**config.mk**
```make
export PLATFORM = asap7
export DESIGN_NAME = key_scan
export DESIGN_NICKNAME = d
export VERILOG_FILES = /design/src/rtl/key_scan_pkg.sv /design/src/rtl/key_scan_sync2.sv /design/src/rtl/key_scan.sv
export SDC_FILE = /design/constraint.sdc
export NUM_CORES = 1
export LEC_CHECK = 0
export ABC_CLOCK_PERIOD_IN_PS = 697
export BUFFER_PORTS_ARGS = -buffer_cell BUFx2_ASAP7_75t_R
export CAP_MARGIN = 20
export CORE_ASPECT_RATIO = 2
export CORE_MARGIN = 1.2
export CORE_UTILIZATION = 30
export CORNER = WC
export CTS_BUF_LIST = BUFx4_ASAP7_75t_R BUFx8_ASAP7_75t_R
export CTS_CLUSTER_SIZE = 30
export DETAILED_ROUTE_END_ITERATION = 16
export PLACE_DENSITY = 0.49
export RECOVER_POWER = 25
export SYNTH_ARGS = -nofsm -noshare
export SYNTH_HDL_FRONTEND = slang
export SYNTH_SLANG_ARGS = --single-unit
```
**constraint.sdc**
```tcl
# times in ps, capacitances in fF
create_clock -name clk -period 697 [get_ports clk]
set_input_delay 69.7 -clock clk [delete_from_list [all_inputs] [get_ports clk]]
set_output_delay 69.7 -clock clk [all_outputs]
set_load 0.5 [all_outputs]
```
**src/rtl/key_scan_pkg.sv**
```systemverilog
// -----------------------------------------------------------------------------
// key_scan_pkg
// Shared definitions for the keypad scanner and its consumers.
//   KEY_NONE          : code used for "no key" (scan result and initial key_value)
//   KEY_* operators   : operator key codes used by the calculator datapath
//   scan_state_e      : debounce FSM state encoding
//   min_code()        : smaller of two key codes (KEY_NONE loses to any real key)
//   is_operator()     : 1 when a code is one of the operator keys
// -----------------------------------------------------------------------------
package key_scan_pkg;

    localparam logic [4:0] KEY_NONE  = 5'd31;

    localparam logic [4:0] KEY_ADD   = 5'd3;
    localparam logic [4:0] KEY_MINUS = 5'd7;
    localparam logic [4:0] KEY_MUL   = 5'd11;
    localparam logic [4:0] KEY_RESET = 5'd12;
    localparam logic [4:0] KEY_EQUAL = 5'd14;
    localparam logic [4:0] KEY_DIV   = 5'd15;

    typedef enum logic [1:0] {
        ST_IDLE     = 2'd0,
        ST_DEBOUNCE = 2'd1,
        ST_HELD     = 2'd2,
        ST_RELEASE  = 2'd3
    } scan_state_e;

    function automatic logic [4:0] min_code(input logic [4:0] a, input logic [4:0] b);
        return (a < b) ? a : b;
    endfunction

    function automatic logic is_operator(input logic [4:0] code);
        return (code == KEY_ADD)   || (code == KEY_MINUS) || (code == KEY_MUL) ||
               (code == KEY_RESET) || (code == KEY_EQUAL) || (code == KEY_DIV);
    endfunction

endpackage

```
**src/rtl/key_scan_sync2.sv**
```systemverilog
// -----------------------------------------------------------------------------
// key_scan_sync2
// Width-parameterised two-flop synchronizer for asynchronous level inputs.
//   clk    in          sampling clock
//   rst    in          synchronous reset, active-high (flops load RST_VAL)
//   d_i    in  WIDTH   asynchronous input
//   q_o    out WIDTH   synchronized output (two clk of latency)
// -----------------------------------------------------------------------------
module key_scan_sync2 #(
    parameter int              WIDTH   = 4,
    parameter logic [WIDTH-1:0] RST_VAL = '1
) (
    input  logic             clk,
    input  logic             rst,
    input  logic [WIDTH-1:0] d_i,
    output logic [WIDTH-1:0] q_o
);

    logic [WIDTH-1:0] meta_q;
    logic [WIDTH-1:0] sync_q;

    always_ff @(posedge clk) begin
        if (rst) begin
            meta_q <= RST_VAL;
            sync_q <= RST_VAL;
        end else begin
            meta_q <= d_i;
            sync_q <= meta_q;
        end
    end

    assign q_o = sync_q;

endmodule

```
**src/rtl/key_scan.sv**
```systemverilog
// -----------------------------------------------------------------------------
// key_scan
// 4x4 matrix keypad scanner with debounce. Walks a single low column across
// the keypad, samples the rows, reduces each full scan to one code (lowest
// pressed key wins) and debounces presses and releases over whole scans.
// One strobe per physical press, no auto-repeat.
//   clk        in   1  system clock
//   rst        in   1  synchronous reset, active-high
//   row_in     in   4  keypad rows, active-low, asynchronous to clk
//   col_out    out  4  column drive, exactly one bit low
//   key_value  out  5  last accepted key code (31 until the first press)
//   flag       out  1  one-cycle pulse when key_value takes a new press
// -----------------------------------------------------------------------------
module key_scan
    import key_scan_pkg::*;
#(
    parameter logic [15:0] SCAN_DIV       = 16'd50000,
    parameter logic [3:0]  DEBOUNCE_SCANS = 4'd4
) (
    input  logic       clk,
    input  logic       rst,
    input  logic [3:0] row_in,
    output logic [3:0] col_out,
    output logic [4:0] key_value,
    output logic       flag
);

    // ---------------------------------------------------------------- rows
    logic [3:0] row_sync;

    key_scan_sync2 #(
        .WIDTH   (4),
        .RST_VAL (4'hF)
    ) u_row_sync (
        .clk (clk),
        .rst (rst),
        .d_i (row_in),
        .q_o (row_sync)
    );

    // ------------------------------------------------- divider and columns
    logic [15:0] div_q, div_d;
    logic [1:0]  col_q, col_d;
    logic        tick;

    assign tick = (div_q == (SCAN_DIV - 16'd1));

    always_comb begin
        div_d = tick ? 16'd0 : (div_q + 16'd1);
        col_d = tick ? (col_q + 2'd1) : col_q;
    end

    assign col_out = ~(4'b0001 << col_q);

    // ----------------------------------------------------- priority encode
    // Within one column the lowest row gives the lowest code, and across the
    // scan a running minimum keeps the lowest code seen so far.
    logic [4:0] row_code [4];
    logic [4:0] col_code;
    logic [4:0] acc_q, acc_d;
    logic [4:0] merged_code;
    logic       scan_done;

    for (genvar gi = 0; gi < 4; gi++) begin : g_row
        assign row_code[gi] = row_sync[gi] ? KEY_NONE : {1'b0, 2'(gi), col_q};
    end

    always_comb begin
        col_code    = min_code(min_code(row_code[0], row_code[1]),
                               min_code(row_code[2], row_code[3]));
        // Column 0 opens a new scan, so the previous scan's result is dropped.
        merged_code = min_code((col_q == 2'd0) ? KEY_NONE : acc_q, col_code);
        acc_d       = tick ? merged_code : acc_q;
        scan_done   = tick && (col_q == 2'd3);
    end

    // ------------------------------------------------------- debounce FSM
    scan_state_e state_q, state_d;
    logic [4:0]  cand_q, cand_d;
    logic [3:0]  cnt_q, cnt_d;
    logic [3:0]  cnt_inc;
    logic [4:0]  key_value_q, key_value_d;
    logic        flag_q, flag_d;

    always_comb begin
        state_d     = state_q;
        cand_d      = cand_q;
        cnt_d       = cnt_q;
        key_value_d = key_value_q;
        flag_d      = 1'b0;
        cnt_inc     = cnt_q + 4'd1;

        if (scan_done) begin
            case (state_q)
                ST_IDLE: begin
                    if (merged_code != KEY_NONE) begin
                        state_d = ST_DEBOUNCE;
                        cand_d  = merged_code;
                        cnt_d   = 4'd1;
                    end
                end
                ST_DEBOUNCE: begin
                    if (merged_code == KEY_NONE) begin
                        state_d = ST_IDLE;
                    end else if (merged_code == cand_q) begin
                        cnt_d = cnt_inc;
                        if (cnt_inc == DEBOUNCE_SCANS) begin
                            state_d     = ST_HELD;
                            key_value_d = cand_q;
                            flag_d      = 1'b1;
                        end
                    end else begin
                        // A different key restarts the count on the new code.
                        cand_d = merged_code;
                        cnt_d  = 4'd1;
                    end
                end
                ST_HELD: begin
                    // Key changes while held are ignored; only a clear scan
                    // starts release debouncing.
                    if (merged_code == KEY_NONE) begin
                        state_d = ST_RELEASE;
                        cnt_d   = 4'd1;
                    end
                end
                ST_RELEASE: begin
                    if (merged_code == KEY_NONE) begin
                        cnt_d = cnt_inc;
                        if (cnt_inc == DEBOUNCE_SCANS) begin
                            state_d = ST_IDLE;
                        end
                    end else begin
                        state_d = ST_HELD;
                    end
                end
                default: begin
                    state_d = ST_IDLE;
                end
            endcase
        end
    end

    // ----------------------------------------------------------- registers
    always_ff @(posedge clk) begin
        if (rst) begin
            div_q       <= 16'd0;
            col_q       <= 2'd0;
            acc_q       <= KEY_NONE;
            state_q     <= ST_IDLE;
            cand_q      <= KEY_NONE;
            cnt_q       <= 4'd0;
            key_value_q <= KEY_NONE;
            flag_q      <= 1'b0;
        end else begin
            div_q       <= div_d;
            col_q       <= col_d;
            acc_q       <= acc_d;
            state_q     <= state_d;
            cand_q      <= cand_d;
            cnt_q       <= cnt_d;
            key_value_q <= key_value_d;
            flag_q      <= flag_d;
        end
    end

    assign key_value = key_value_q;
    assign flag      = flag_q;

endmodule
```
**asap7_excerpts/config.mk**
```make
# Excerpt of asap7/config.mk
# A value set with ?= is a default, which the design's own settings replace.
export DONT_USE_CELLS          = *x1p*_ASAP7* *xp*_ASAP7*
export DONT_USE_CELLS          += SDF* ICG*
export MIN_ROUTING_LAYER       ?= M2
export MIN_CLK_ROUTING_LAYER   ?= M4
export MAX_ROUTING_LAYER       ?= M7
```
**asap7_excerpts/tech.lef**
```lef
# Excerpt of asap7/lef/asap7_tech_1x_201209.lef
LAYER M1
  TYPE ROUTING ;
  DIRECTION VERTICAL ;
  PITCH 0.036 ;
  WIDTH 0.018 ;
END M1
LAYER M2
  TYPE ROUTING ;
  DIRECTION HORIZONTAL ;
  WIDTH 0.018 ;
  PITCH 0.045 0.036 ;
END M2
LAYER M3
  TYPE ROUTING ;
  DIRECTION VERTICAL ;
  PITCH 0.036 ;
  WIDTH 0.018 ;
END M3
LAYER M4
  TYPE ROUTING ;
  DIRECTION HORIZONTAL ;
  PITCH 0.048 ;
  WIDTH 0.024 ;
END M4
LAYER M5
  TYPE ROUTING ;
  DIRECTION VERTICAL ;
  PITCH 0.048 ;
  WIDTH 0.024 ;
END M5
LAYER M6
  TYPE ROUTING ;
  DIRECTION HORIZONTAL ;
  PITCH 0.064 ;
  WIDTH 0.032 ;
END M6
LAYER M7
  TYPE ROUTING ;
  DIRECTION VERTICAL ;
  PITCH 0.064 ;
  WIDTH 0.032 ;
  TYPE ROUTING ;
  DIRECTION VERTICAL ;
END M7
# Excerpt of asap7/lef/asap7sc7p5t_28_R_1x_220121a.lef
SITE asap7sc7p5t
  CLASS CORE ;
  SIZE 0.054 BY 0.270 ;
END asap7sc7p5t
```
**asap7_excerpts/setRC.tcl**
```tcl
# Excerpt of asap7/setRC.tcl
# kohm/um and fF/um, for estimates until the routed wires are extracted.
set_layer_rc -layer M2 -resistance 4.62311E-02 -capacitance 1.84542E-01
set_layer_rc -layer M3 -resistance 3.63251E-02 -capacitance 1.53955E-01
set_layer_rc -layer M4 -resistance 2.03083E-02 -capacitance 1.89434E-01
set_layer_rc -layer M5 -resistance 1.93005E-02 -capacitance 1.71593E-01
set_layer_rc -layer M6 -resistance 1.18619E-02 -capacitance 1.76146E-01
set_layer_rc -layer M7 -resistance 1.25311E-02 -capacitance 1.47030E-01
set_wire_rc -signal -resistance 3.23151E-02 -capacitance 1.73323E-01
set_wire_rc -clock -resistance 5.13971E-02 -capacitance 1.44549E-01
```
**asap7_excerpts/cells.lib**
```liberty
/* Excerpt of the cell library that the flow read, with its values unchanged. Cells: for some kinds
   of gate, the type with the most instances after synthesis of run 1. Some cells of the worst setup
   path after synthesis of run 1 are included. Some of that path's arcs have their delay table, in
   full. Where several tables fit an arc's edges, the slowest sets its delay; tables that set no
   delay on this path are left out. Further tables are examples, with their first few index points
   only. Units and nominal conditions, the same in each file, are given once. Everything else is
   left out. */
/* asap7/lib/NLDM/asap7sc7p5t_AO_RVT_SS_nldm_211120.lib.gz */
library (asap7sc7p5t_AO_RVT_SS_nldm_211120) {
  delay_model : table_lookup;
  capacitive_load_unit (1,ff);
  leakage_power_unit : "1pW";
  time_unit : "1ps";
  voltage_unit : "1V";
  nom_temperature : 100;
  nom_voltage : 0.63;
  operating_conditions (PVT_0P63V_100C) {
    process : 1;
    temperature : 100;
    voltage : 0.63;
  }
  lu_table_template (delay_template_7x7_x1) {
    variable_1 : input_net_transition;
    variable_2 : total_output_net_capacitance;
  }
  cell (AO21x1_ASAP7_75t_R) {
    area : 0.08748;
    leakage_power () {
      value : 1595.57;
    }
    pin (Y) {
      direction : output;
      function : "(A1 * A2) + (B)";
      timing () {
        related_pin : "A1";
        timing_sense : positive_unate;
        timing_type : combinational;
        cell_fall (delay_template_7x7_x1) {
          index_1 ("5, 10, 20, 40, 80, 160, 320");
          index_2 ("0.72, 1.44, 2.88, 5.76, 11.52, 23.04, 46.08");
          values ( \
            "29.6565, 34.2718, 42.2126, 56.7013, 84.7795, 140.547, 251.876", \
            "31.0481, 35.7188, 43.6294, 58.1717, 86.1846, 141.979, 253.294", \
            "33.9511, 38.566, 46.5066, 61.0042, 89.1069, 144.897, 256.216", \
            "39.9389, 44.5827, 52.5318, 67.0777, 95.1715, 150.938, 262.283", \
            "48.8057, 53.6596, 61.813, 76.6121, 104.773, 160.547, 271.89", \
            "60.6474, 65.8104, 74.2481, 89.0821, 117.506, 173.534, 284.867", \
            "76.6073, 82.1976, 91.075, 106.172, 134.459, 190.638, 302.371" \
          );
        }
      }
    }
    pin (A1) {
      direction : input;
      capacitance : 0.514506;
      rise_capacitance : 0.514506;
      fall_capacitance : 0.50706;
    }
    pin (A2) {
      direction : input;
      capacitance : 0.528252;
      rise_capacitance : 0.528014;
      fall_capacitance : 0.528252;
    }
    pin (B) {
      direction : input;
      capacitance : 0.529141;
      rise_capacitance : 0.525341;
      fall_capacitance : 0.529141;
    }
  }
}
/* asap7/lib/NLDM/asap7sc7p5t_INVBUF_RVT_SS_nldm_220122.lib.gz */
library (asap7sc7p5t_INVBUF_RVT_SS_nldm_211120) {
  cell (INVx1_ASAP7_75t_R) {
    area : 0.04374;
    leakage_power () {
      value : 707.158;
    }
    pin (Y) {
      direction : output;
      function : "!A";
    }
    pin (A) {
      direction : input;
      capacitance : 0.578766;
      rise_capacitance : 0.578766;
      fall_capacitance : 0.578112;
    }
  }
}
/* asap7/lib/NLDM/asap7sc7p5t_OA_RVT_SS_nldm_211120.lib.gz */
library (asap7sc7p5t_OA_RVT_SS_nldm_211120) {
  lu_table_template (delay_template_7x7_x1) {
    variable_1 : input_net_transition;
    variable_2 : total_output_net_capacitance;
  }
  cell (OA211x2_ASAP7_75t_R) {
    area : 0.11664;
    pin (Y) {
      direction : output;
      function : "(A1 * B * C) + (A2 * B * C)";
      timing () {
        related_pin : "B";
        timing_sense : positive_unate;
        timing_type : combinational;
        when : "(A1 * A2 * C)";
        cell_fall (delay_template_7x7_x1) {
          index_1 ("5, 10, 20, 40, 80, 160, 320");
          index_2 ("1.44, 2.88, 5.76, 11.52, 23.04, 46.08, 92.16");
          values ( \
            "52.6754, 58.8834, 68.6641, 84.8274, 114.046, 170.411, 282.341", \
            "54.3689, 60.5942, 70.3764, 86.6268, 115.854, 172.225, 284.156", \
            "57.5715, 63.7942, 73.5612, 89.8033, 119.07, 175.448, 287.356", \
            "64.5959, 70.8144, 80.6286, 96.8584, 126.142, 182.533, 294.458", \
            "79.7972, 85.8514, 95.6142, 111.83, 141.093, 197.478, 309.389", \
            "105.545, 112.206, 122.343, 138.857, 168.102, 224.511, 336.308", \
            "141.372, 148.87, 160.256, 177.742, 207.79, 264.297, 376.009" \
          );
        }
      }
    }
    pin (A1) {
      direction : input;
      capacitance : 0.452518;
      rise_capacitance : 0.450054;
      fall_capacitance : 0.452518;
    }
    pin (A2) {
      direction : input;
      capacitance : 0.481403;
      rise_capacitance : 0.481403;
      fall_capacitance : 0.480953;
    }
    pin (B) {
      direction : input;
      capacitance : 0.364942;
      rise_capacitance : 0.364942;
      fall_capacitance : 0.359935;
    }
    pin (C) {
      direction : input;
      capacitance : 0.375156;
      rise_capacitance : 0.375156;
      fall_capacitance : 0.368269;
    }
  }
}
/* asap7/lib/NLDM/asap7sc7p5t_SEQ_RVT_SS_nldm_220123.lib */
library (asap7sc7p5t_SEQ_RVT_SS_nldm_220123) {
  power_lut_template (passive_power_template_7x1) {
    variable_1 : input_transition_time;
  }
  cell (DFFHQNx1_ASAP7_75t_R) {
    area : 0.2916;
    leakage_power () {
      value : 3148.24;
    }
    pin (QN) {
      direction : output;
      function : "IQN";
    }
    pin (CLK) {
      direction : input;
      capacitance : 0.446638;
      rise_capacitance : 0.446567;
      fall_capacitance : 0.446638;
      internal_power () {
        when : "(!D * !QN)";
        fall_power (passive_power_template_7x1) {
          index_1 ("5, 10");
          values ( \
            "0.451302, 0.449199" \
          );
        }
      }
    }
    pin (D) {
      direction : input;
      capacitance : 0.524726;
      rise_capacitance : 0.524726;
      fall_capacitance : 0.518657;
    }
    ff (IQN,IQNN) {
      clocked_on : "CLK";
      next_state : "!D";
    }
  }
}
/* asap7/lib/NLDM/asap7sc7p5t_SIMPLE_RVT_SS_nldm_211120.lib.gz */
library (asap7sc7p5t_SIMPLE_RVT_SS_nldm_211120) {
  lu_table_template (delay_template_7x7_x1) {
    variable_1 : input_net_transition;
    variable_2 : total_output_net_capacitance;
  }
  power_lut_template (power_template_7x7_x1) {
    variable_1 : input_transition_time;
    variable_2 : total_output_net_capacitance;
  }
  cell (AND3x1_ASAP7_75t_R) {
    area : 0.08748;
    leakage_power () {
      value : 1507.8;
    }
    pin (Y) {
      direction : output;
      function : "(A * B * C)";
    }
    pin (A) {
      direction : input;
      capacitance : 0.548668;
      rise_capacitance : 0.547046;
      fall_capacitance : 0.548668;
    }
    pin (B) {
      direction : input;
      capacitance : 0.511133;
      rise_capacitance : 0.511133;
      fall_capacitance : 0.501984;
    }
    pin (C) {
      direction : input;
      capacitance : 0.510343;
      rise_capacitance : 0.510343;
      fall_capacitance : 0.499426;
    }
  }
  cell (NAND2x1_ASAP7_75t_R) {
    area : 0.08748;
    leakage_power () {
      value : 1019.9;
    }
    pin (Y) {
      direction : output;
      function : "(!A) + (!B)";
      internal_power () {
        related_pin : "B";
        rise_power (power_template_7x7_x1) {
          index_1 ("5, 10, 20");
          index_2 ("0.72, 1.44, 2.88");
          values ( \
            "0.154834, 0.159677, 0.1632", \
            "0.148475, 0.154539, 0.158739", \
            "0.143537, 0.146808, 0.152931" \
          );
        }
      }
    }
    pin (A) {
      direction : input;
      capacitance : 0.924899;
      rise_capacitance : 0.924899;
      fall_capacitance : 0.89242;
    }
    pin (B) {
      direction : input;
      capacitance : 0.924444;
      rise_capacitance : 0.924352;
      fall_capacitance : 0.924444;
    }
  }
  cell (OR4x1_ASAP7_75t_R) {
    area : 0.10206;
    pin (Y) {
      direction : output;
      function : "(A) + (B) + (C) + (D)";
      timing () {
        related_pin : "D";
        timing_sense : positive_unate;
        timing_type : combinational;
        cell_fall (delay_template_7x7_x1) {
          index_1 ("5, 10, 20, 40, 80, 160, 320");
          index_2 ("0.72, 1.44, 2.88, 5.76, 11.52, 23.04, 46.08");
          values ( \
            "56.8821, 63.1783, 73.3117, 90.016, 119.582, 175.923, 287.422", \
            "57.9101, 64.2198, 74.318, 91.0416, 120.609, 176.954, 288.462", \
            "59.705, 66.0229, 76.118, 92.8381, 122.403, 178.752, 290.258", \
            "62.8918, 69.2171, 79.3043, 96.0238, 125.631, 181.93, 293.455", \
            "68.3739, 74.7798, 84.9038, 101.72, 131.353, 187.615, 299.114", \
            "75.2236, 81.9544, 92.5313, 109.861, 140.027, 196.596, 308.073", \
            "85.4376, 92.6479, 103.887, 121.816, 152.666, 209.758, 321.758" \
          );
        }
      }
    }
    pin (A) {
      direction : input;
      capacitance : 0.553988;
      rise_capacitance : 0.553988;
      fall_capacitance : 0.55117;
    }
    pin (B) {
      direction : input;
      capacitance : 0.50988;
      rise_capacitance : 0.503481;
      fall_capacitance : 0.50988;
    }
    pin (C) {
      direction : input;
      capacitance : 0.505853;
      rise_capacitance : 0.497947;
      fall_capacitance : 0.505853;
    }
    pin (D) {
      direction : input;
      capacitance : 0.524946;
      rise_capacitance : 0.515291;
      fall_capacitance : 0.524946;
    }
  }
}
```
# After elaboration in Yosys (flattened, before gate mapping)
# Index checks and enable logic that the tools add are counted.
totals:
  word_cells: 78
  register_bits: 48
  output_inout_bits: 10
op_classes:
  eq_ne: 17
  reduce_logical: 10
  n_bitwise: 5
  order_cmp: 4
  addsub: 3
  n_mux: 28
  shifts: 1
op_table:
  columns: ["operator", "n"]
  rows:
  - ["5-bit two-way mux", 12]
  - ["5-bit less-than comparator", 4]
  - ["4-bit two-way mux", 5]
  - ["16-bit by 1-bit adder with 16-bit output (second input constant)", 1]
  - ["16-bit equality test (second input constant)", 1]
  - ["4-bit case mux with 4 select lines", 1]
  - ["5-bit AND reduction", 3]
  - ["2-bit two-way mux", 7]
  - ["2-bit inequality test (second input constant)", 5]
  - ["5-bit case mux with 2 select lines", 1]
  - ["3-bit inequality test (second input constant)", 3]
  - ["2-bit case mux with 4 select lines", 1]
  - ["2-bit equality test (second input constant)", 3]
  - ["6-bit AND reduction", 1]
  - ["5-bit equality test", 1]
  - ["5-bit equality test (second input constant)", 1]
  - ["5-bit inequality test (second input constant)", 1]
  - ["5-bit OR reduction", 1]
  - ["4-bit by 1-bit adder with 4-bit output (second input constant)", 1]
  - ["4-bit by 3-bit equality test with 1-bit output (second input constant)", 1]
  - ["2-bit zero test", 2]
  - ["1-bit NOT", 4]
  - ["4-bit NOT", 1]
  - ["1-bit by 2-bit << shifter with 4-bit output (first input constant)", 1]
  - ["6 further kinds", 6]

# Logic depth before layout (Yosys ltp)
# Gate-level depths: netlist of run 1.
depth:
  ltp_word: 11
  ltp_mapped: 11
  ltp_nobuf: 9

# By module
# From an unflattened synthesis of run 1, not the netlist that was laid out.
hier_totals:
  cells_unflattened: 290
  hier_area_um2: 38.170
modules_own_cells:
  columns: ["module", "cells_per_inst", "instances", "area_per_inst_um2", "seq_area_each_um2"]
  rows:
  - ["key_scan", 269, 1, 34.890, 11.664]
  - ["key_scan_sync2", 21, 1, 3.280, 2.333]

# Least setup slack after synthesis of run 1
# Ideal clock, no wire load.
synth_timing:
  path_type: "register -> register"
  startpoint: "register col_q[0]"
  endpoint: "register cand_q[0]"
  t_arrival_ps: 563.2
  n_path_buf: 2
  period_less_slack_ps: 592.0
  setup_time_ps: 28.8
  stages_incl_launch_ff: 12
  path_slack_ps: 105.0
  path_cell_list: "DFFHQNx1 -> BUFx6f -> INVx1 -> OA211x2 -> AO221x1 -> AND3x1 -> OR4x1 -> AO21x1 -> AO211x2 -> BUFx4f -> OAI21x1 -> AO211x2"
synth_between:
  elab_chain_cells: 10
synth_rtl:
  columns: ["element", "line_no", "text"]
  rows:
  - ["start: declaration", "key_scan.sv:43", "logic [1:0] col_q, col_d;"]
  - ["start signal: assignment", "key_scan.sv:156", "col_q <= col_d;"]
  - ["5-bit two-way mux", "key_scan.sv:65", "assign row_code[gi] = row_sync[gi] ? KEY_NONE : {1'b0, 2'(gi), col_q};"]
  - ["5-bit less-than comparator", "key_scan_pkg.sv:29", "return (a < b) ? a : b;"]
  - ["5-bit two-way mux", "key_scan_pkg.sv:29", null]
  - ["5-bit less-than comparator", "key_scan_pkg.sv:29", null]
  - ["5-bit two-way mux", "key_scan_pkg.sv:29", null]
  - ["5-bit less-than comparator", "key_scan_pkg.sv:29", null]
  - ["5-bit two-way mux", "key_scan_pkg.sv:29", null]
  - ["5-bit equality test, or another cell as far along", "key_scan.sv:105", "end else if (merged_code == cand_q) begin"]
  - ["2-bit inequality test (no source line) or 5-bit two-way mux (tied branches)", null, null]
  - ["5-bit AND reduction (no source line) or 5-bit case mux with 2 select lines (tied branches)", null, null]
  - ["end signal: assignment", "key_scan.sv:159", "cand_q <= cand_d;"]
  - ["end: declaration", "key_scan.sv:79", "logic [4:0] cand_q, cand_d;"]
# Several ways; a longest one is shown, not always the timed one. The select of a mux whose other input is x is not followed.
# A chain may end at the register's enable or synchronous reset.

# Worst setup path in the final report of run 1
layout_timing:
  startpoint: "register col_q[0]"
  endpoint: "register cand_q[1]"
# Same word-level chain as after synthesis.

# Use of the excerpt's cells after synthesis of run 1
synth_cells_by_type:
  columns: ["cell", "n", "total_area_um2"]
  rows:
  - ["DFFHQNx1", 48, 13.997]
  - ["INVx1", 32, 1.400]
  - ["NAND2x1", 29, 2.537]
  - ["AND3x1", 23, 2.012]
  - ["AO21x1", 18, 1.575]
  - ["OR4x1", 12, 1.225]
  - ["OA211x2", 8, 0.933]
  - ["types not in the excerpt (26)", 125, 14.653]
  - ["total", 295, 38.331]

# Worst setup path after synthesis of run 1, arc by arc
# Ideal clock, no wire load.
synth_path_start:
  path_type: "register -> register"
  launch_clk_at_ps: 0.0
synth_arcs:
  columns: ["cell", "pins", "edge_in_out", "input_transition_ps", "fanout", "output_load_fF", "arc_delay_ps", "t_out_ps"]
  rows:
  - ["DFFHQNx1", "CLK->QN", "rise->rise", 0.0, 1, 1.12, 71.3, 71.3]
  - ["BUFx6f", "A->Y", "rise->rise", 34.2, 6, 5.78, 34.5, 105.8]
  - ["INVx1", "A->Y", "rise->fall", 20.4, 3, 1.84, 19.3, 125.2]
  - ["OA211x2", "B->Y", "fall->fall", 22.7, 1, 0.45, 54.2, 179.4]
  - ["AO221x1", "C->Y", "fall->fall", 19.5, 3, 2.26, 58.6, 238.0]
  - ["AND3x1", "A->Y", "fall->fall", 34.6, 4, 2.06, 37.1, 275.1]
  - ["OR4x1", "D->Y", "fall->fall", 25.6, 4, 2.58, 74.9, 350.0]
  - ["AO21x1", "A1->Y", "fall->fall", 41.2, 2, 1.60, 45.8, 395.8]
  - ["AO211x2", "A1->Y", "fall->fall", 24.0, 5, 2.99, 45.8, 441.5]
  - ["BUFx4f", "A->Y", "fall->fall", 24.5, 10, 6.32, 38.3, 479.8]
  - ["OAI21x1", "A1->Y", "fall->rise", 23.1, 4, 3.16, 36.2, 516.1]
  - ["AO211x2", "A2->Y", "rise->rise", 56.8, 1, 0.52, 47.1, 563.2]
synth_capture:
  t_arrival_ps: 563.2
  t_required_ps: 668.2
  path_slack_ps: 105.0

==> flow_summary.ini, run 1 <==
[floorplanning]
core_area_um2 = 124
fp.dieW_um = 10.4
fp.dieH_um = 18.4
ios = 16
num_rows = 58
die_area_um2 = 191
floorplan.initialDensity_pct = 30.8

[timing]
fin_skew_ps = 6.54
post-route-period-util_pct = 93.0
setup_viol = 0
hold_viol = 0
fin_setup_tns_ps = 0
rsz0062_at_grt = no
fin_hold_ws_ps = 15.9
worstMarginPinSlew_ps = 140
relSlewSlack_pct = 56.1
final.min_clock_period_ps = 648
max_clock_freq_ghz = 1.54
drv_slew = 0

[critical_path]
crit_chain = INVx1, OA211x2, AO221x1, AND3x1, OR4x1, AO21x1, AO211x2, OAI21x1, AO211x2
slowest_stage = DFFHQNx1
crit_buf_inv = 1
critPathArrivalTime_ps = 716
crit_family = compound AO/OA/AOI/OAI gates
critPathMaxFanout = 14
cp.required_ps = 765
criticalPathCategory = flop to flop
setup.worst_path.start_class = flop
end_kind = flop
reg2reg_slack_ps = 49
cpMostUsedCell = AO211x2
slowest_delay_ps = 125

[pwr]
p_int_uw = 82.0
p_clk_share_pct = 30.9
pwr-share-comb_pct = 10.2
p_leak_uw = 0.492
seq_power_share_pct = 58.9
p_sw_share_pct = 25.5
netSwitchingPower_uw = 28.3
power_density_nw_per_um2 = 2610
ir_worst_vdd_mv = 0.857

[synthesis]
postSynthAreaPerCell_um2 = 0.130
yosys-top-cells-count = DFFHQNx1 (48), INVx1 (32), NAND2x1 (29), AND3x1 (23), AO21x1 (18)
syn_inst = 295
synth.top_cell.area_share_pct = 36.5
ys_ff_latch = 48
yosysTopAreaCell = DFFHQNx1
async_reset_ff_share_pct = 0
netlist_area_um2 = 38.3
synth_fp_nets = 301
synthFlopType = DFFHQNx1
synth.distinct_cells = 33
synth_warnings = 1
synth_seq_area_share_pct = 36.5
synthTopCellsByArea = DFFHQNx1 (37%), NAND2x1 (6.6%), AND3x1 (5.2%), AO211x2 (4.3%), AO21x1 (4.1%)
yosysMostFrequentCell = DFFHQNx1

[job]
max-cap-violations = 0

[placed_design]
dp.cells = 415
hpwl_um = 572
gp_congestion = 0.599
port_buffers = 15

[clocking]
cts_buffers = 5
clock-sinks = 48
ctsLongestPathBuffers = 2
post_cts_resized = 0
path_clk_slew_ps = 41
cts_hold_buf = 0
clkLatencyLatePin_ps = 85
htreeDepth = 2
postCtsSetupRepairBufs = 0
clock-root-buffer = BUFx4
cts_tree = built

[routing]
postRouteAntennaNets = 0
route.detailed.drc = 0
wl_m2_um = 243
vias = 2481
drt_first_pass_iters = 3
drtIter0Drc = 26
wl_m4_um = 28
wl_m3_um = 442
wirelength_um = 733
vias_per_cell = 5.87
wire_per_inst_um = 1.73

[worst_hold_path]
hp-class = input pin to flop

[global_routing]
grt_overflow = 0
grt_pass1_wl_um = 1150
grt_max_degree = 21
grtUsageTotal_pct = 4.75
grt_pass1_vias = 2457

[run_status]
status = finished, final reports clean

[layout]
final_net_count = 312
diodes = 0
syn2layout_area_growth_pct = 10.8
drive_gt1_share_pct = 29.6
stdcell_count = 423
[per-stage QoR]
stage / cell area [um2] / setup slack [ps] / util (%) / power, uW
global placement: 41.7 / 62.9 / 33.6 / 79.3
global route: 42.5 / 27.6 / 34.2 / 114
floorplan: 38.3 / 105 / - / 78.6
finish: 42.5 / 48.9 / 34.2 / 111
CTS: 42.5 / 51.0 / 34.2 / 112
detailed placement: 41.7 / 50.3 / 33.6 / 79.3
[power groups by stage]
stage	registers [uW]	clock network [uW]	logic [uW]
after detailed placement	68.0	0	11.3
after floorplan	67.9	0	10.7
after global placement	68.0	0	11.3
after global routing	65.3	37.0	11.9
final	65.2	34.2	11.3
after CTS	65.2	35.3	11.3
[flip-flops by register name, indices dropped and copies added (netlist names), 4 cells and up]
register	cells
acc_q	5
u_row_sync.meta_q	4
u_row_sync.q_o	4
div_q	16
cand_q	5
cnt_q	4
key_value	5
[worst paths after layout]
path                        start                   end  cells past startpoint
max                      col_q[0]             cand_q[1]                      9
min                     row_in[1]  u_row_sync.meta_q[1]                      2
max reg2reg              col_q[0]             cand_q[1]                      9
min reg2reg  u_row_sync.meta_q[3]     u_row_sync.q_o[3]                      1
[logic make-up (layout without fill, tap and decap cells)]
group | Yosys count | count (layout) | synth area share (%)
and+or+nand+nor | 124 | 124 | 29.7
AOI/OAI and AO/OA | 68 | 68 | 22.5
DFF | 48 | 48 | 36.5
buffers and inverters | 44 | 56 | 6.66
xor gates and xnor gates | 11 | 11 | 4.64
[layout by cell type, fill, tap and decap left out, drive strengths merged, types with 9 or more instances in the layout]
master / Yosys / routed
OR2: 13 / 13
AND3: 23 / 23
AND2: 13 / 13
BUF: 12 / 22
OR4: 12 / 12
DFFHQN: 48 / 48
NAND2: 30 / 30
AO21: 23 / 23
OR3: 16 / 16
NOR2: 9 / 9
INV: 32 / 34
[layout make-up]
type | count | area, um2
fillers | 597 | 81.8
multi-input cells | 203 | 21.8
flip-flops and latches | 48 | 14.0
well taps | 116 | 3.38
inverters | 32 | 1.40
repair buffers | 16 | 1.17
clock buffers | 6 | 0.612
clock inverters | 2 | 0.131
[routing by layer]
layer	vias up	share of wire, %	global-route usage, %
M7	-	0	0
M6	0	0	0
M5	0	2.6	1.59
M4	15	3.8	1.21
M3	61	60	12.0
M2	1368	33	7.74
M1	1037	-	-
Power figures use the tool's default switching activity.
==> inputs of run 2 (changes only) <==
--- a/config.mk
+++ b/config.mk
@@ -5,18 +5,19 @@
 export SDC_FILE = /design/constraint.sdc
 export NUM_CORES = 1
 export LEC_CHECK = 0
-export ABC_CLOCK_PERIOD_IN_PS = 697
+export ABC_CLOCK_PERIOD_IN_PS = 636
 export BUFFER_PORTS_ARGS = -buffer_cell BUFx2_ASAP7_75t_R
 export CAP_MARGIN = 20
 export CORE_ASPECT_RATIO = 2
 export CORE_MARGIN = 1.2
-export CORE_UTILIZATION = 30
+export CORE_UTILIZATION = 31
 export CORNER = WC
 export CTS_BUF_LIST = BUFx4_ASAP7_75t_R BUFx8_ASAP7_75t_R
 export CTS_CLUSTER_SIZE = 30
 export DETAILED_ROUTE_END_ITERATION = 16
-export PLACE_DENSITY = 0.49
+export PLACE_DENSITY = 0.5
 export RECOVER_POWER = 25
+export REMOVE_ABC_BUFFERS = 1
 export SYNTH_ARGS = -nofsm -noshare
 export SYNTH_HDL_FRONTEND = slang
 export SYNTH_SLANG_ARGS = --single-unit
==> constraint.sdc (replaced) <==
# times in ps, capacitances in fF
create_clock -name clk -period 636 [get_ports clk]
set_input_delay 63.6 -clock clk [delete_from_list [all_inputs] [get_ports clk]]
set_output_delay 63.6 -clock clk [all_outputs]
set_load 0.5 [all_outputs]
==> run 2 against run 1 <==
First-iteration DRC count up 42%. Worst setup slack worse by 17 ps. Critical path depth unchanged. Design area up 2.1%. Sequential cell count unchanged. Sequential power up 9.4%.
==> flow_summary.ini, run 2 (synthesized netlist as in run 1, its figures left out) <==
[run_status]
status = finished, final reports clean

[pwr]
ir_worst_vdd_mv = 1.04
power_density_nw_per_um2 = 2890
p_leak_uw = 0.513

[critical_path]
end_kind = flop
slowest_stage = DFFHQNx1
cpMostUsedCell = OR3x1
criticalPathCategory = flop to flop
crit_family = simple AND/OR/NAND/NOR gates
crit_chain = OR4x1, OR3x1, OR2x2, OR3x1, OR2x2, OR3x1, OR3x1, OAI21x1, AND3x1
setup.worst_path.start_class = flop
slowest_delay_ps = 105
cp.required_ps = 701
critPathArrivalTime_ps = 669
crit_buf_inv = 0
critPathMaxFanout = 4

[routing]
wire_per_inst_um = 1.72
wirelength_um = 744
vias = 2463
drtIter0Drc = 37
drt_first_pass_iters = 4
route.detailed.drc = 0
vias_per_cell = 5.70
postRouteAntennaNets = 0

[timing]
drv_slew = 0
final.min_clock_period_ps = 604
postLayoutSetupSlackWorst_ps = 31.9
worstMarginPinSlew_ps = 130
rsz0062_at_grt = no
max_clock_freq_ghz = 1.66
fin_skew_ps = 6.63
relSlewSlack_pct = 59.3
fin_hold_ws_ps = 10.4
hold_viol = 0
post-route-period-util_pct = 95.0
setup_viol = 0
fin_setup_tns_ps = 0

[clocking]
path_clk_slew_ps = 41
cts_tree = built
clock-sinks = 48
cts_hold_buf = 0
ctsLongestPathBuffers = 2
postCtsSetupRepairBufs = 0
clock-root-buffer = BUFx4
clkLatencyLatePin_ps = 85
cts_buffers = 5
post_cts_resized = 0
htreeDepth = 2

[floorplanning]
num_rows = 57
ios = 16
fp.dieW_um = 10.3
floorplan.initialDensity_pct = 32.0
fp.dieH_um = 18.1
die_area_um2 = 186
core_area_um2 = 120

[global_routing]
grt_max_degree = 21
grtUsageTotal_pct = 4.99
grt_pass1_wl_um = 1180
grt_overflow = 0
grt_pass1_vias = 2472

[placed_design]
dp.cells = 424
preCtsSetupSlack_ps = 36.6
hpwl_um = 601
gp_congestion = 0.530
port_buffers = 15
postPlaceCellArea_um2 = 42.5

[layout]
final_area_um2 = 43.3
diodes = 0
stdcell_count = 432
largest_register_ffs = 16
final_common_cell = DFFHQNx1
layout_common_cells = DFFHQNx1 (48), INVx1 (32), NAND2x1 (29)
largest-register = div_q
final_net_count = 323
drive_gt1_share_pct = 32.1
syn2layout_area_growth_pct = 13.1

[worst_hold_path]
hp-class = input pin to flop

[job]
max-cap-violations = 0
## run 2: metal layers
layer	vias to the layer above	track usage, %	part of all wire (%)	wire length (um)
M7	-	0	0	0
M6	0	0	0	0
M5	0	1.52	2.4	18
M4	15	1.10	3.1	23
M3	57	13.4	62	459
M2	1332	7.61	33	242
M1	1059	-	-	-
## run 2: worst paths after layout
path	from	to	slack (ps)	cells past startpoint
setup / recovery	div_q[1]	div_q[15]	32	9
hold / removal	row_in[0]	u_row_sync.meta_q[0]	10	2
setup reg to reg	div_q[1]	div_q[15]	32	9
hold reg to reg	u_row_sync.meta_q[3]	u_row_sync.q_o[3]	68	1
## run 2: final cells by class
class,instances,area (um2)
clock buffer,7,0.787
clock inverter,1,0.0875
fill,635,76.3
inverter,32,1.40
multi-input combinational,203,21.8
sequential,48,14.0
tap,114,3.32
timing repair buffer,27,1.97
## run 2: report_power, final
part           total (uW)  internal (uW)  switching (uW)
combinational        12.9           5.48            7.04
clock                40.8           18.1            22.7
sequential           71.3           70.6           0.607
total                 125           94.2            30.4
## run 2: metrics by stage
stage                     util [%]  power [uW]
after CTS                     36.2         126
after global placement        35.5        87.2
after global routing          36.2         129
after detailed placement      35.5        87.3
after floorplan                  -        84.4
final                         36.2         125
==> inputs of run 3 (changes only) <==
--- a/config.mk
+++ b/config.mk
@@ -10,12 +10,12 @@
 export CAP_MARGIN = 20
 export CORE_ASPECT_RATIO = 2
 export CORE_MARGIN = 1.2
-export CORE_UTILIZATION = 31
+export CORE_UTILIZATION = 63
 export CORNER = WC
 export CTS_BUF_LIST = BUFx4_ASAP7_75t_R BUFx8_ASAP7_75t_R
 export CTS_CLUSTER_SIZE = 30
 export DETAILED_ROUTE_END_ITERATION = 16
-export PLACE_DENSITY = 0.5
+export PLACE_DENSITY = 0.86
 export RECOVER_POWER = 25
 export REMOVE_ABC_BUFFERS = 1
 export SYNTH_ARGS = -nofsm -noshare
==> run 3 against run 2 <==
Cell count decreased by 7.6%. Clock skew shrank 1.0 ps. Via count rose by 3.7%. Utilization is 36 points higher. Hold slack better by 2.1 ps. Sequential share of layout area grew 0.76 points. Non-clock buffer count is 1 higher. Largest power group unchanged.
==> flow_summary.ini, run 3 (synthesized netlist as in run 1, its figures left out) <==
[floorplanning]
floorplan.initialDensity_pct = 65.1
core_area_um2 = 58.9
die_area_um2 = 106
fp.dieH_um = 13.4
fp.dieW_um = 7.92
num_rows = 40
ios = 16

[layout]
final_common_cell = DFFHQNx1
final_area_um2 = 42.4
layout_common_cells = DFFHQNx1 (48), INVx1 (32), NAND2x1 (29)
largest_register_ffs = 16
largest-register = div_q
drive_gt1_share_pct = 32.3
final_net_count = 324
syn2layout_area_growth_pct = 10.5
diodes = 0

[critical_path]
end_kind = flop
crit_chain = OR4x1, INVx1, AO221x1, NAND3x1, OA211x2, OR3x1, AO21x1, OR4x1, AO21x2
criticalPathCategory = flop to flop
slowest_stage = DFFHQNx1
slowest_delay_ps = 95
cpMostUsedCell = OR4x1
crit_family = simple AND/OR/NAND/NOR gates
cp.required_ps = 718
reg2reg_depth = 9
critPathArrivalTime_ps = 700
setup.worst_path.start_class = flop
worstReg2RegEnd = key_value[2]
rr_startpoint = u_row_sync.q_o[2]
critPathMaxFanout = 8
reg2reg_slack_ps = 18
crit_buf_inv = 1

[global_routing]
grt_overflow = 0
grt_pass1_vias = 2533
grt_max_degree = 21
grtUsageTotal_pct = 7.69
grt_pass1_wl_um = 1060

[timing]
rsz0062_at_grt = no
fin_setup_tns_ps = 0
setup_viol = 0
drv_slew = 0
relSlewSlack_pct = 60.8
worstMarginPinSlew_ps = 125
post-route-period-util_pct = 97.2
fin_skew_ps = 5.60
hold_viol = 0
max_clock_freq_ghz = 1.62
final.min_clock_period_ps = 618

[job]
max-cap-violations = 0

[pwr]
pwr-share-comb_pct = 10.9
p_leak_uw = 0.513
p_sw_share_pct = 23.8
ir_worst_vdd_mv = 1.99
power_density_nw_per_um2 = 2870
seq_power_share_pct = 58.6
p_clk_share_pct = 30.5
netSwitchingPower_uw = 29.0
p_int_uw = 92.2

[placed_design]
port_buffers = 15
hpwl_um = 516
postPlaceCellArea_um2 = 41.6
gp_congestion = 0.498

[routing]
wire_per_inst_um = 1.57
wl_m2_um = 192
route.detailed.drc = 0
vias = 2553
wl_m3_um = 379
vias_per_cell = 6.40
wl_m4_um = 35
drtIter0Drc = 35
drt_first_pass_iters = 2
postRouteAntennaNets = 0
wirelength_um = 627

[clocking]
postCtsSetupRepairBufs = 0
cts_tree = built
clkLatencyLatePin_ps = 82
cts_hold_buf = 0
cts_buffers = 5
clock-sinks = 48
clock-root-buffer = BUFx4
ctsLongestPathBuffers = 2
post_cts_resized = 0
path_clk_slew_ps = 38
htreeDepth = 2

[worst_hold_path]
hp-class = input pin to flop
holdPathStages = 2
min_from = row_in[3]
hold_end = u_row_sync.meta_q[3]

[run_status]
status = finished, final reports clean
==> run 3: cell count changes in the layout (fill, tap and decap cells not counted), sizes merged <==
cell | previous run | this run
INV | 33 | 34
==> run 3: per-stage QoR <==
| stage | setup slack, ps | cells | util (%) | power [uW] | hold slack, ps |
|---|---|---|---|---|---|
| 2_1_floorplan | 29.6 | 283 | - | 84.4 | 67.4 |
| 3_3_place_gp | 31.0 | 391 | 70.5 | 87.3 | 67.6 |
| 3_5_place_dp | 25.9 | 391 | 70.5 | 87.4 | 67.9 |
| 4_1_cts | 21.5 | 399 | 71.9 | 122 | 11.1 |
| 5_1_grt | 0.682 | 399 | 71.9 | 124 | 7.70 |
| 6_report | 17.7 | 399 | 71.9 | 122 | 12.5 |
==> run 3: power groups by stage <==
stage	sequential [uW]	combinational, uW	clock (uW)
floorplan	74.4	10.0	0
global placement	74.2	13.1	0
detailed placement	74.2	13.2	0
CTS	71.3	13.2	37.6
global route	71.3	13.9	39.3
finish	71.3	13.2	37.2
==> run 3: how the worst max path moves through the flow <==
stage / startpoint / end / slack (ps) / depth (start not counted)
3_5_place_dp: u_row_sync.q_o[2] / key_value[2] / 26 / 9
4_1_cts: u_row_sync.q_o[2] / key_value[2] / 21 / 9
3_3_place_gp: u_row_sync.q_o[2] / key_value[2] / 31 / 9
6_report: u_row_sync.q_o[2] / key_value[2] / 18 / 9
5_1_grt: u_row_sync.q_o[2] / key_value[4] / 0.7 / 9
2_1_floorplan: col_q[0] / cand_q[0] / 30 / 9
==> run 3: cell type report <==
| class | instances | area, um2 |
|---|---|---|
| clock buffer | 6 | 0.685 |
| clock inverter | 2 | 0.117 |
| fill | 305 | 16.5 |
| inverter | 32 | 1.40 |
| multi-input combinational | 203 | 21.8 |
| sequential | 48 | 14.0 |
| tap | 80 | 2.33 |
| timing repair buffer | 28 | 2.04 |
==> run 3: layer usage <==
layer	up-vias	share of wire, %	GRT usage, %
M7	-	0	0
M6	0	0	0
M5	0	3.3	2.88
M4	19	5.6	1.37
M3	100	60	18.9
M2	1372	31	13.3
M1	1062	-	-
